$ cat src/rtl/fetch_sequencer.sv
// ---------------------------------------------------------------------------
// fetch_sequencer
//   Instruction fetch control for the pipeline front end. Owns the PC, issues
//   one request at a time to instruction memory, and parks each returned word
//   in a registered output slot until decode accepts it. Branch redirects
//   may arrive in any state. A response that belongs to a redirected-away
//   request is never shown to decode.
//
//   Optional statistics: define FETCH_STATS_EN to add the fetch_count and
//   stall_cycles ports. Without the macro the block has no extra ports and
//   behaves identically.
//
// Parameters
//   ADDR_W    PC / memory address width
//   DATA_W    instruction width
//   RESET_PC  first fetch address after reset
//   PC_STEP   PC increment per sequential fetch (wraps modulo 2^ADDR_W)
//
// Ports
//   clk             clock, rising edge
//   rst             synchronous reset, active-high
//   imem_req_valid  fetch request valid                      (registered)
//   imem_req_ready  memory accepts request this cycle
//   imem_req_addr   fetch address                            (registered)
//   imem_rsp_valid  response valid, single-cycle pulse
//   imem_rsp_data   response instruction word
//   redirect_valid  branch/jump redirect, single-cycle pulse
//   redirect_pc     redirect target, used as-is
//   out_valid       instruction available to decode         (registered)
//   out_ready       decode accepts instruction
//   out_instr       held instruction                         (registered)
//   out_pc          PC of out_instr                          (registered)
//   fetch_count     [FETCH_STATS_EN] instructions delivered, saturating
//   stall_cycles    [FETCH_STATS_EN] cycles held by decode, saturating
// ---------------------------------------------------------------------------
module fetch_sequencer #(
  parameter int unsigned       ADDR_W   = 32,
  parameter int unsigned       DATA_W   = 32,
  parameter logic [ADDR_W-1:0] RESET_PC = '0,
  parameter int unsigned       PC_STEP  = 4
) (
  input  logic              clk,
  input  logic              rst,
  output logic              imem_req_valid,
  input  logic              imem_req_ready,
  output logic [ADDR_W-1:0] imem_req_addr,
  input  logic              imem_rsp_valid,
  input  logic [DATA_W-1:0] imem_rsp_data,
  input  logic              redirect_valid,
  input  logic [ADDR_W-1:0] redirect_pc,
  output logic              out_valid,
  input  logic              out_ready,
  output logic [DATA_W-1:0] out_instr,
  output logic [ADDR_W-1:0] out_pc
`ifdef FETCH_STATS_EN
  ,
  output logic [15:0]       fetch_count,
  output logic [15:0]       stall_cycles
`endif
);

  localparam int unsigned CNT_W = 16;

  // REQ: request presented; WAIT: one request in flight; HOLD: word parked
  typedef enum logic [1:0] {
    ST_REQ  = 2'd0,
    ST_WAIT = 2'd1,
    ST_HOLD = 2'd2
  } state_e;

  state_e            state_q;
  logic [ADDR_W-1:0] pc_q;
  logic              req_valid_q;
  logic [ADDR_W-1:0] req_addr_q;
  logic              drop_q;
  logic              out_valid_q;
  logic [DATA_W-1:0] out_instr_q;
  logic [ADDR_W-1:0] out_pc_q;

  logic              req_fire_c;
  logic              deliver_c;
  logic [ADDR_W-1:0] pc_inc_c;

  // Request handshake only counts while the request is actually presented
  assign req_fire_c = (state_q == ST_REQ) && req_valid_q && imem_req_ready;
  assign deliver_c  = out_valid_q && out_ready;
  assign pc_inc_c   = pc_q + ADDR_W'(PC_STEP);

  // Fetch FSM with its registered outputs
  always_ff @(posedge clk) begin
    if (rst) begin
      state_q     <= ST_REQ;
      pc_q        <= RESET_PC;
      req_valid_q <= 1'b0;
      req_addr_q  <= RESET_PC;
      drop_q      <= 1'b0;
      out_valid_q <= 1'b0;
      out_instr_q <= '0;
      out_pc_q    <= '0;
    end else if (redirect_valid) begin
      // Redirect wins over everything: retarget the PC and discard the held word
      pc_q        <= redirect_pc;
      out_valid_q <= 1'b0;
      case (state_q)
        ST_REQ: begin
          if (req_fire_c) begin
            // Memory already took the old address; its response must be dropped
            state_q     <= ST_WAIT;
            req_valid_q <= 1'b0;
            drop_q      <= 1'b1;
          end else begin
            req_valid_q <= 1'b1;
            req_addr_q  <= redirect_pc;
          end
        end
        ST_WAIT: begin
          if (imem_rsp_valid) begin
            // Response for the stale address arrives now: swallow it here
            state_q     <= ST_REQ;
            drop_q      <= 1'b0;
            req_valid_q <= 1'b1;
            req_addr_q  <= redirect_pc;
          end else begin
            drop_q <= 1'b1;
          end
        end
        ST_HOLD: begin
          state_q     <= ST_REQ;
          req_valid_q <= 1'b1;
          req_addr_q  <= redirect_pc;
        end
        default: begin
          state_q     <= ST_REQ;
          drop_q      <= 1'b0;
          req_valid_q <= 1'b1;
          req_addr_q  <= redirect_pc;
        end
      endcase
    end else begin
      case (state_q)
        ST_REQ: begin
          if (req_fire_c) begin
            state_q     <= ST_WAIT;
            req_valid_q <= 1'b0;
          end else begin
            // Also raises valid on the first cycle after reset
            req_valid_q <= 1'b1;
            req_addr_q  <= pc_q;
          end
        end
        ST_WAIT: begin
          if (imem_rsp_valid) begin
            if (drop_q) begin
              state_q     <= ST_REQ;
              drop_q      <= 1'b0;
              req_valid_q <= 1'b1;
              req_addr_q  <= pc_q;
            end else begin
              state_q     <= ST_HOLD;
              out_valid_q <= 1'b1;
              out_instr_q <= imem_rsp_data;
              out_pc_q    <= pc_q;
              pc_q        <= pc_inc_c;
            end
          end
        end
        ST_HOLD: begin
          if (deliver_c) begin
            // Next request goes out on the following cycle; no prefetch
            state_q     <= ST_REQ;
            out_valid_q <= 1'b0;
            req_valid_q <= 1'b1;
            req_addr_q  <= pc_q;
          end
        end
        default: begin
          state_q     <= ST_REQ;
          drop_q      <= 1'b0;
          out_valid_q <= 1'b0;
          req_valid_q <= 1'b1;
          req_addr_q  <= pc_q;
        end
      endcase
    end
  end

  assign imem_req_valid = req_valid_q;
  assign imem_req_addr  = req_addr_q;
  assign out_valid      = out_valid_q;
  assign out_instr      = out_instr_q;
  assign out_pc         = out_pc_q;

`ifdef FETCH_STATS_EN
  localparam logic [CNT_W-1:0] CNT_MAX = '1;

  logic [CNT_W-1:0] fetch_count_q;
  logic [CNT_W-1:0] fetch_count_d;
  logic [CNT_W-1:0] stall_cycles_q;
  logic [CNT_W-1:0] stall_cycles_d;

  // Saturating event counters observed on the decode handshake
  always_comb begin
    fetch_count_d  = fetch_count_q;
    stall_cycles_d = stall_cycles_q;
    if (deliver_c && (fetch_count_q != CNT_MAX)) begin
      fetch_count_d = fetch_count_q + CNT_W'(1);
    end
    if (out_valid_q && !out_ready && (stall_cycles_q != CNT_MAX)) begin
      stall_cycles_d = stall_cycles_q + CNT_W'(1);
    end
  end

  always_ff @(posedge clk) begin
    if (rst) begin
      fetch_count_q  <= '0;
      stall_cycles_q <= '0;
    end else begin
      fetch_count_q  <= fetch_count_d;
      stall_cycles_q <= stall_cycles_d;
    end
  end

  assign fetch_count  = fetch_count_q;
  assign stall_cycles = stall_cycles_q;
`else
  // Counter width unused when statistics are compiled out
  localparam int unsigned UNUSED_CNT_W = CNT_W;
`endif

endmodule

$ cat config.mk
export PLATFORM = ihp-sg13g2
export DESIGN_NAME = fetch_sequencer
export DESIGN_NICKNAME = d
export VERILOG_FILES = /design/src/rtl/fetch_sequencer.sv
export SDC_FILE = /design/constraint.sdc
export NUM_CORES = 1
export LEC_CHECK = 0
export BUFFER_PORTS_ARGS = -buffer_cell sg13g2_buf_2
export CAP_MARGIN = 20
export CORE_MARGIN = 20
export CORE_UTILIZATION = 46
export DETAILED_ROUTE_END_ITERATION = 10
export GPL_ROUTABILITY_DRIVEN = 1
export MAX_ROUTING_LAYER = Metal4
export PLACE_DENSITY = 0.71
export SLEW_MARGIN = 20
export SYNTH_ARGS = -nofsm -noshare
export SYNTH_HDL_FRONTEND = slang
export SYNTH_SLANG_ARGS = --single-unit
export TNS_END_PERCENT = 100
$ cat constraint.sdc
create_clock -name clk -period 3.8 [get_ports clk]
set_clock_uncertainty 0.1 [all_clocks]
set_input_delay 0.38 -clock clk [delete_from_list [all_inputs] [get_ports clk]]
set_output_delay 0.38 -clock clk [all_outputs]
set_load 0.02 [all_outputs]
==> flow_summary_export.csv, run 1 <==
group,metric,value,unit
sta,slew_headroom,0.820,
power,seqPwrFrac,0.499,
cts,htreeDepth,5,
cts,clk_pin_slew,0.02,ns
sta,worst_pin_slew,0.451,ns
route,via_per_inst,5.41,
floorplanning,dieArea,0.0409,mm^2
placed_design,gp_congestion,0.723,
final_layout,nNetsFinal,1158,
grt,grt_pass1_wl,41900,um
synth,synth_warnings,1,
sta,slew_violations,0,
synth,synth_ff_type,"dfrbpq_1",
route,ant_nets,0,
hold_path,worstHoldStart,"imem_rsp_data[28]",
cts,cts_made_buffers,49,
floorplanning,die_h,202,um
cts,insertion_delay,0.37,ns
synth,synth.distinct_cells,35,
critical_path,worstPathArrival,2.25,ns
critical_path,critPathKind,"reg2reg",
synth,netlist_instances,735,
floorplanning,rows,42,
cts,clock_path_buffers,3,
hold_path,min_path_cells,3,
sta,period_needed,2.10,ns
sta,hold_viol_final,0,
placed_design,hpwlAfterDp,21600,um
power,p_leak,693,nW
sta,finalCritPeriodShare,0.553,
run_status,violations,"max-fanout violations",
final_layout,layout-drive-gt1-share,0.211,
floorplanning,initial_core_util,0.472,
sta,drv_fanout,1,
floorplanning,nWellTaps,0,
hold_path,hold_class,"in2reg",
floorplanning,die_x,202,um
critical_path,worstPathMaxFanout,8,
route,drt_wl_total,27100,um
synth,netlist_area,0.0121,mm^2
grt,grt_pass1_vias,6268,
cts,cts_tree,"done",
placed_design,placed_cells,1037,
route,dr_total_vias,5901,
placed_design,port_buffers,167,
synth,synth_seq_area_share,0.538,
route,drc,0,
power,vdd_ir_drop_max,4.21,mV
critical_path,r2r_slack,1.70,ns
placed_design,dp_slack,1.66,ns
power,clkPwrFrac,0.435,
route,first_iter_violations,279,
hold_path,worstHoldEndpoint,"out_instr[28]",
critical_path,critPathRequiredTime,3.95,ns
power,power.share.switching,0.171,
final_layout,final_core_util,0.622,
route,dr_wl_metal4,902,um
sta,grt_setup_unrepaired,"no",
cts,cts-hold-fix-buffers,0,
route,firstDrtPassIters,4,
final_layout,n_antenna_cell,0,
final_layout,area_growth,31.9,%
final_layout,layout.cells.most_common_list,"nand2_1, buf_2, dfrbpq_1, tiehi, a21oi_1",
power,intPower,3.34,mW
critical_path,end_kind,"register",
power,fin_total_pwr,4.03,mW
job,maxCapViolations,0,
power,combPwrFrac,0.066,
route,wl_metal3,13200,um
sta,finalSetupTns,0,ns
critical_path,reg2regPathDepth,9,
power,switchingPower,0.690,mW
sta,max_freq,476,MHz
grt,antenna_found_initial,0,
sta,setup_viol,0,
run_status,status,"complete, but fails checks",
critical_path,r2r_start,"state_q[0]",
sta,setup_ws,1.70,ns
critical_path,reg2reg_to,"imem_req_addr[21]",
cts,cts_resized,0,
route,drt-metal2-wl,13000,um
cts,postCtsSetupBuffers,0,
cts,cts.sink_count,133,
floorplanning,ios,168,
synth,syn_avg_cell_area,16.5,um^2
power,power_density,252,mW/mm^2
synth,synth-seq-cells,133,
grt,grt-ovfl-total,0,
final_layout,finalNonFillerCells,1091,
cts,cts-root-buf,"buf_8",
final_layout,final_common_cell,"nand2_1",
floorplanning,core_area,0.0257,mm^2
grt,grt_max_degree,17,
route,wire_per_inst,24.9,um
route,dr.max_layer_used,"Metal4",
grt,grt_use_total,0.124,
critical_path,cp-start-kind,"register",
per-layer routing:
layer | track usage | up-vias
Metal3 | 0.153 | 122
Metal2 | 0.208 | 2637
Metal1 | - | 3142
Metal5 | - | -
Metal4 | 0.00204 | 0
state kept, by name, indices dropped and copies added, names as in the netlist:
register / count
imem_req_valid: 1
state_q: 2
out_valid: 1
imem_req_addr: 32
drop_q: 1
out_pc: 32
pc_q: 32
out_instr: 32
worst max path at each step:
stage | slack, ns | endpoint | start | cells past startpoint
6_report | 1.70 | imem_req_addr[21] | state_q[0] | 9
5_1_grt | 1.55 | imem_req_addr[21] | state_q[0] | 9
4_1_cts | 1.71 | imem_req_addr[21] | state_q[0] | 9
3_5_place_dp | 1.66 | imem_req_addr[21] | out_ready | 10
3_3_place_gp | 1.74 | imem_req_addr[21] | out_ready | 10
2_1_floorplan | 2.43 | imem_req_addr[0] | imem_req_ready | 8
layout make-up:
class                   count  area, um^2
inverters                  17        94.3
clock buffers              49        1500
fillers                  1382        9710
tie cells                 133         965
repair buffers            231        1980
multi-input cells         523        4880
flip-flops and latches    133        6520
clock inverters             5        27.2
logic make-up (layout without fill, tap and decap cells):
logic type      count (synthesis)  after routing  synth area share
mux                            20             20            0.0300
buf+inv                        78            302            0.0581
simple gates                  344            344             0.243
compound gates                142            142             0.110
flops                         133            133             0.538
other cells                     1            133          0.000599
xor+xnor                       17             17            0.0204
through the flow:
step	area, um^2	hold WS, ns
floorplan	13100	0.173
global placement	14400	0.181
detailed placement	14400	0.188
CTS	16000	0.0559
global route	16000	0.0504
finish	16000	0.0833
cell usage after synthesis (all sizes together) (2+ instances only):
cell type / instances / area, um^2
buf: 60 / 595
a21o: 2 / 25.4
a221oi: 5 / 72.6
and3: 10 / 127
nand2: 169 / 1230
nor3: 34 / 345
a21oi: 104 / 954
xor2: 11 / 160
dfrbpq: 133 / 6520
nand4: 14 / 152
o21ai: 30 / 272
inv: 17 / 94.3
nand3: 11 / 99.8
nor2: 37 / 276
nand2b: 7 / 63.5
and4: 7 / 102
or2: 8 / 72.6
nor4: 5 / 87.1
xnor2: 6 / 87.1
mux2: 20 / 363
nor2b: 31 / 285
and2: 10 / 90.7
critical path: stages, from the launching register on:
cell and delay, ns:
dfrbpq_1 0.24, nor2b_2 0.20, a22oi_1 0.12, o21ai_1 0.39
buf_1 0.24, buf_1 0.16, buf_1 0.16, buf_1 0.17
nor2b_1 0.14, nor3_1 0.05
power groups by stage:
stage,combinational (mW),sequential [mW],clock [mW]
finish,0.267,2.01,1.75
global route,0.297,2.02,1.85
CTS,0.267,2.01,1.77
detailed placement,0.265,2.03,0
global placement,0.262,2.02,0
floorplan,0.158,2.04,0
Note: power is estimated with default switching activity, not from simulation.
==> run 2, diff against run 1 <==
--- a/config.mk
+++ b/config.mk
@@ -12,7 +12,7 @@
 export DETAILED_ROUTE_END_ITERATION = 10
 export GPL_ROUTABILITY_DRIVEN = 1
 export MAX_ROUTING_LAYER = Metal4
-export PLACE_DENSITY = 0.71
+export PLACE_DENSITY = 0.74
 export SLEW_MARGIN = 20
 export SYNTH_ARGS = -nofsm -noshare
 export SYNTH_HDL_FRONTEND = slang
==> constraint.sdc (replaced) <==
create_clock -name clk -period 1.7 [get_ports clk]
set_clock_uncertainty 0.1 [all_clocks]
set_input_delay 0.17 -clock clk [delete_from_list [all_inputs] [get_ports clk]]
set_output_delay 0.17 -clock clk [all_outputs]
set_load 0.02 [all_outputs]
==> flow_summary_export.csv, run 2 (same netlist as run 1, synthesis figures left out) <==
group,metric,value,unit
run_status,status,"complete, but fails checks",
run_status,violations,"max-fanout violations",
sta,worst_pin_slew,0.307,ns
cts,clk_pin_slew,0.02,ns
floorplanning,die_x,202,um
route,drc,0,
critical_path,worstPathMaxFanout,8,
placed_design,placed_cell_area,0.0146,mm^2
power,clkPwrFrac,0.430,
final_layout,layout.cells.most_common_list,"buf_2, nand2_1, dfrbpq_1, tiehi, a21oi_1",
route,firstDrtPassIters,4,
grt,grt_use_total,0.132,
sta,max_freq,609,MHz
floorplanning,ios,168,
sta,slew_violations,0,
final_layout,finalNonFillerCells,1169,
power,switchingPower,1.58,mW
critical_path,reg2regPathDepth,8,
final_layout,final_core_util,0.670,
cts,cts_made_buffers,49,
sta,finalCritPeriodShare,0.966,
critical_path,critPathRequiredTime,1.86,ns
cts,cts-root-buf,"buf_8",
critical_path,end_kind,"register",
cts,clock_path_buffers,3,
route,via_per_inst,5.27,
critical_path,worstPathArrival,1.80,ns
cts,insertion_delay,0.38,ns
floorplanning,initial_core_util,0.472,
final_layout,n_fill_cell,1270,
grt,antenna_found_initial,0,
hold_path,hold_class,"in2reg",
power,seqPwrFrac,0.492,
power,power.share.switching,0.173,
route,first_iter_violations,254,
floorplanning,dieArea,0.0409,mm^2
grt,grt-ovfl-total,0,
grt,grt_pass1_vias,6491,
route,wire_per_inst,25.0,um
sta,hold_viol_final,0,
critical_path,reg2reg_to,"out_instr[14]",
route,ant_nets,0,
grt,grt_max_degree,17,
sta,grt_setup_unrepaired,"no",
critical_path,crit_path_end,"out_instr[14]",
sta,drv_fanout,1,
cts,htreeDepth,5,
placed_design,gp_congestion,0.748,
sta,finalSetupTns,0,ns
route,drt_wl_total,29200,um
final_layout,area_growth,42.0,%
cts,postCtsSetupBuffers,0,
final_layout,final_common_cell,"buf_2",
cts,cts.sink_count,133,
placed_design,placed_cells,1048,
floorplanning,die_h,202,um
power,p_leak,652,nW
final_layout,n_antenna_cell,0,
final_layout,stdcell_area,0.0172,mm^2
power,vdd_ir_drop_max,8.59,mV
final_layout,layout-drive-gt1-share,0.210,
final_layout,nNetsFinal,1236,
sta,slew_headroom,0.878,
critical_path,r2r_slack,0.06,ns
critical_path,critPathKind,"reg2reg",
sta,hold-worst-slack,0.0288,ns
critical_path,cp-start-kind,"register",
power,power_density,531,mW/mm^2
grt,grt_pass1_wl,45100,um
floorplanning,nWellTaps,0,
placed_design,hpwlAfterDp,22300,um
cts,cts_tree,"done",
placed_design,port_buffers,167,
critical_path,r2r_start,"state_q[1]",
floorplanning,core_area,0.0257,mm^2
sta,period_needed,1.64,ns
floorplanning,rows,42,
route,dr_total_vias,6155,
power,combPwrFrac,0.078,
job,maxCapViolations,0,
power,intPower,7.56,mW
critical_path,cp-startpoint,"state_q[1]",
sta,setup_viol,0,
==> run 2: changes by cell type in the layout (fill, tap and decap cells not counted), sizes merged <==
cell | previous run | this run
buf | 280 | 291
dlygate4sd3 | 0 | 67
==> run 2: per-stage QoR <==
step / setup WS (ns) / power (mW)
2_1_floorplan: 0.408 / 4.90
3_3_place_gp: 0.179 / 5.13
3_5_place_dp: 0.173 / 5.14
4_1_cts: 0.0657 / 9.17
5_1_grt: 0.00867 / 9.43
6_report: 0.0579 / 9.13
==> run 2: layer usage <==
layer	track usage	wire length (um)	share of wire	vias to the layer above
Metal5	-	0	0	-
Metal4	0	636	0.022	0
Metal3	0.155	13200	0.45	110
Metal2	0.236	15300	0.52	2746
Metal1	-	-	-	3299
==> run 2: area by class of cell <==
cell class,instances,area (um^2),share of cell area
Clock buffer,49,1500,0.0874
Sequential cell,133,6520,0.379
Multi-Input combinational cell,523,4880,0.284
Clock inverter,5,27.2,0.00158
Tie cell,133,965,0.0561
Inverter,17,94.3,0.00548
Timing Repair Buffer,309,3210,0.187
==> run 2: power by group through the flow <==
stage	logic, mW	registers (mW)	clock network, mW
after CTS	0.711	4.50	3.96
after floorplan	0.352	4.55	0
final	0.714	4.50	3.92
after detailed placement	0.611	4.53	0
after global routing	0.787	4.51	4.13
after global placement	0.604	4.52	0
==> run 2: repair_timing <==
action / 4_1_cts / 5_1_grt
endpoints found under the hold margin: 80 / 0
resized for setup: 0 / 0
setup endpoints to repair: 0 / 0
hold buffers: 67 / 0
==> run 2: worst min path at each step <==
stage                    from          endpoint  slack, ns  cells past startpoint
2_1_floorplan        pc_q[29]        out_pc[29]       0.17                      2
3_3_place_gp         pc_q[29]        out_pc[29]       0.18                      2
3_5_place_dp         pc_q[29]        out_pc[29]       0.18                      2
4_1_cts        imem_req_ready    imem_req_valid      0.005                      4
5_1_grt                   rst  imem_req_addr[1]      0.006                      3
6_report       imem_req_ready    imem_req_valid       0.03                      4
==> run 2: critical path: stages, from the launching register on <==
cell           delay (ns)
dfrbpq_1             0.24
nand2b_1             0.20
nor2_2               0.18
nand2_1              0.11
buf_4                0.11
buf_2                0.11
nand2_1              0.05
a21oi_1              0.06
dlygate4sd3_1        0.38
==> run 3, diff against run 2 <==
--- a/config.mk
+++ b/config.mk
@@ -9,8 +9,10 @@
 export CAP_MARGIN = 20
 export CORE_MARGIN = 20
 export CORE_UTILIZATION = 46
+export CTS_BUF_LIST = sg13g2_buf_4
 export DETAILED_ROUTE_END_ITERATION = 10
 export GPL_ROUTABILITY_DRIVEN = 1
+export HOLD_SLACK_MARGIN = 0.15
 export MAX_ROUTING_LAYER = Metal4
 export PLACE_DENSITY = 0.74
 export SLEW_MARGIN = 20
==> flow_summary_export.csv, run 3 (same netlist as run 1, synthesis figures left out) <==
group,metric,value,unit
power,power_density,427,mW/mm^2
final_layout,n_antenna_cell,0,
critical_path,critPathRequiredTime,1.88,ns
sta,finalCritPeriodShare,0.955,
cts,cts_made_buffers,49,
critical_path,worstPathMaxFanout,8,
floorplanning,initial_core_util,0.472,
sta,setup_ws,0.0761,ns
floorplanning,die_h,202,um
route,wire_per_inst,25.1,um
final_layout,layout.cells.most_common_list,"buf_2, nand2_1, dfrbpq_1, tiehi, a21oi_1",
final_layout,nNetsFinal,1252,
final_layout,final_core_util,0.649,
sta,hold_viol_final,0,
critical_path,worstPathArrival,1.80,ns
cts,insertion_delay,0.40,ns
critical_path,cp-start-kind,"register",
route,dr_total_vias,6263,
critical_path,end_kind,"register",
grt,grt_use_total,0.134,
grt,grt-ovfl-total,0,
route,first_iter_violations,277,
grt,grt_max_degree,17,
sta,max_freq,616,MHz
sta,setup_viol,0,
route,via_per_inst,5.29,
sta,slew_violations,0,
placed_design,port_buffers,167,
power,p_leak,660,nW
floorplanning,dieArea,0.0409,mm^2
run_status,status,"complete, but fails checks",
route,drc,0,
placed_design,gp_congestion,0.748,
grt,grt_pass1_wl,45700,um
job,maxCapViolations,0,
cts,cts_tree,"done",
cts,htreeDepth,5,
final_layout,layout-drive-gt1-share,0.208,
route,drt_wl_total,29800,um
sta,worst_pin_slew,0.308,ns
final_layout,final_common_cell,"buf_2",
run_status,violations,"max-fanout violations",
sta,slew_headroom,0.877,
floorplanning,die_x,202,um
floorplanning,rows,42,
hold_path,hold_class,"in2reg",
final_layout,area_growth,37.7,%
route,ant_nets,0,
placed_design,hpwlAfterDp,22300,um
critical_path,critPathKind,"reg2reg",
route,firstDrtPassIters,4,
floorplanning,ios,168,
sta,grt_setup_unrepaired,"no",
cts,cts.sink_count,133,
cts,cts-root-buf,"buf_4",
floorplanning,core_area,0.0257,mm^2
power,vdd_ir_drop_max,12.0,mV
sta,period_needed,1.62,ns
cts,clk_pin_slew,0.04,ns
floorplanning,nWellTaps,0,
grt,grt_pass1_vias,6553,
sta,finalSetupTns,0,ns
sta,drv_fanout,1,
placed_design,dp_slack,0.173,ns
grt,antenna_found_initial,0,
cts,clock_path_buffers,3,
run 3: final timing paths:
path / start / endpoint / slack, ns / cells after the start
setup reg to reg: state_q[1] / out_instr[14] / 0.08 / 8
setup / recovery: state_q[1] / out_instr[14] / 0.08 / 8
hold / removal: redirect_valid / pc_q[3] / 0.16 / 4
hold reg to reg: imem_req_addr[20] / imem_req_addr[20] / 0.19 / 2
run 3: what timing repair did:
action,CTS,global route
endpoints found under the hold margin,109,0
hold buffers,83,0
setup buffers,0,0
endpoints found under the setup margin,0,2
resized for setup,0,2
run 3: per-stage QoR:
step                std cells  total power [mW]  hold slack [ns]  area [um^2]
finish                   1185              7.12            0.164        16700
global route             1185              7.38            0.171        16700
CTS                      1185              7.13            0.156        16700
detailed placement       1048              5.14            0.181        14600
global placement         1048              5.13            0.181        14600
floorplan                 867              4.90            0.173        13100
run 3: layout make-up:
type                    instances  area, um^2
repair buffers                325        3470
fillers                      1323        9000
flip-flops and latches        133        6520
tie cells                     133         965
clock buffers                  49         711
clock inverters                 5        27.2
inverters                      17        94.3
multi-input cells             523        4890
run 3: worst max-delay path, cell delays in order, from the launching register on:
cell and delay (ns):
dfrbpq_1 0.24, nand2b_2 0.18, nor2_2 0.17, nand2_1 0.10, buf_4 0.11, buf_2 0.11, nand2_1 0.05, a21oi_1 0.06
dlygate4sd3_1 0.38
run 3: metal layers:
metal / track usage / wire length, um
Metal2: 0.239 / 15700
Metal3: 0.156 / 13500
Metal4: 0.000536 / 581
Metal5: - / 0
run 3: power by group:
group          internal, mW  total [mW]  switching, mW
Clock                  1.06        1.89          0.836
Sequential             4.40        4.48         0.0784
Combinational         0.364       0.741          0.377
Total                  5.83        7.12           1.29
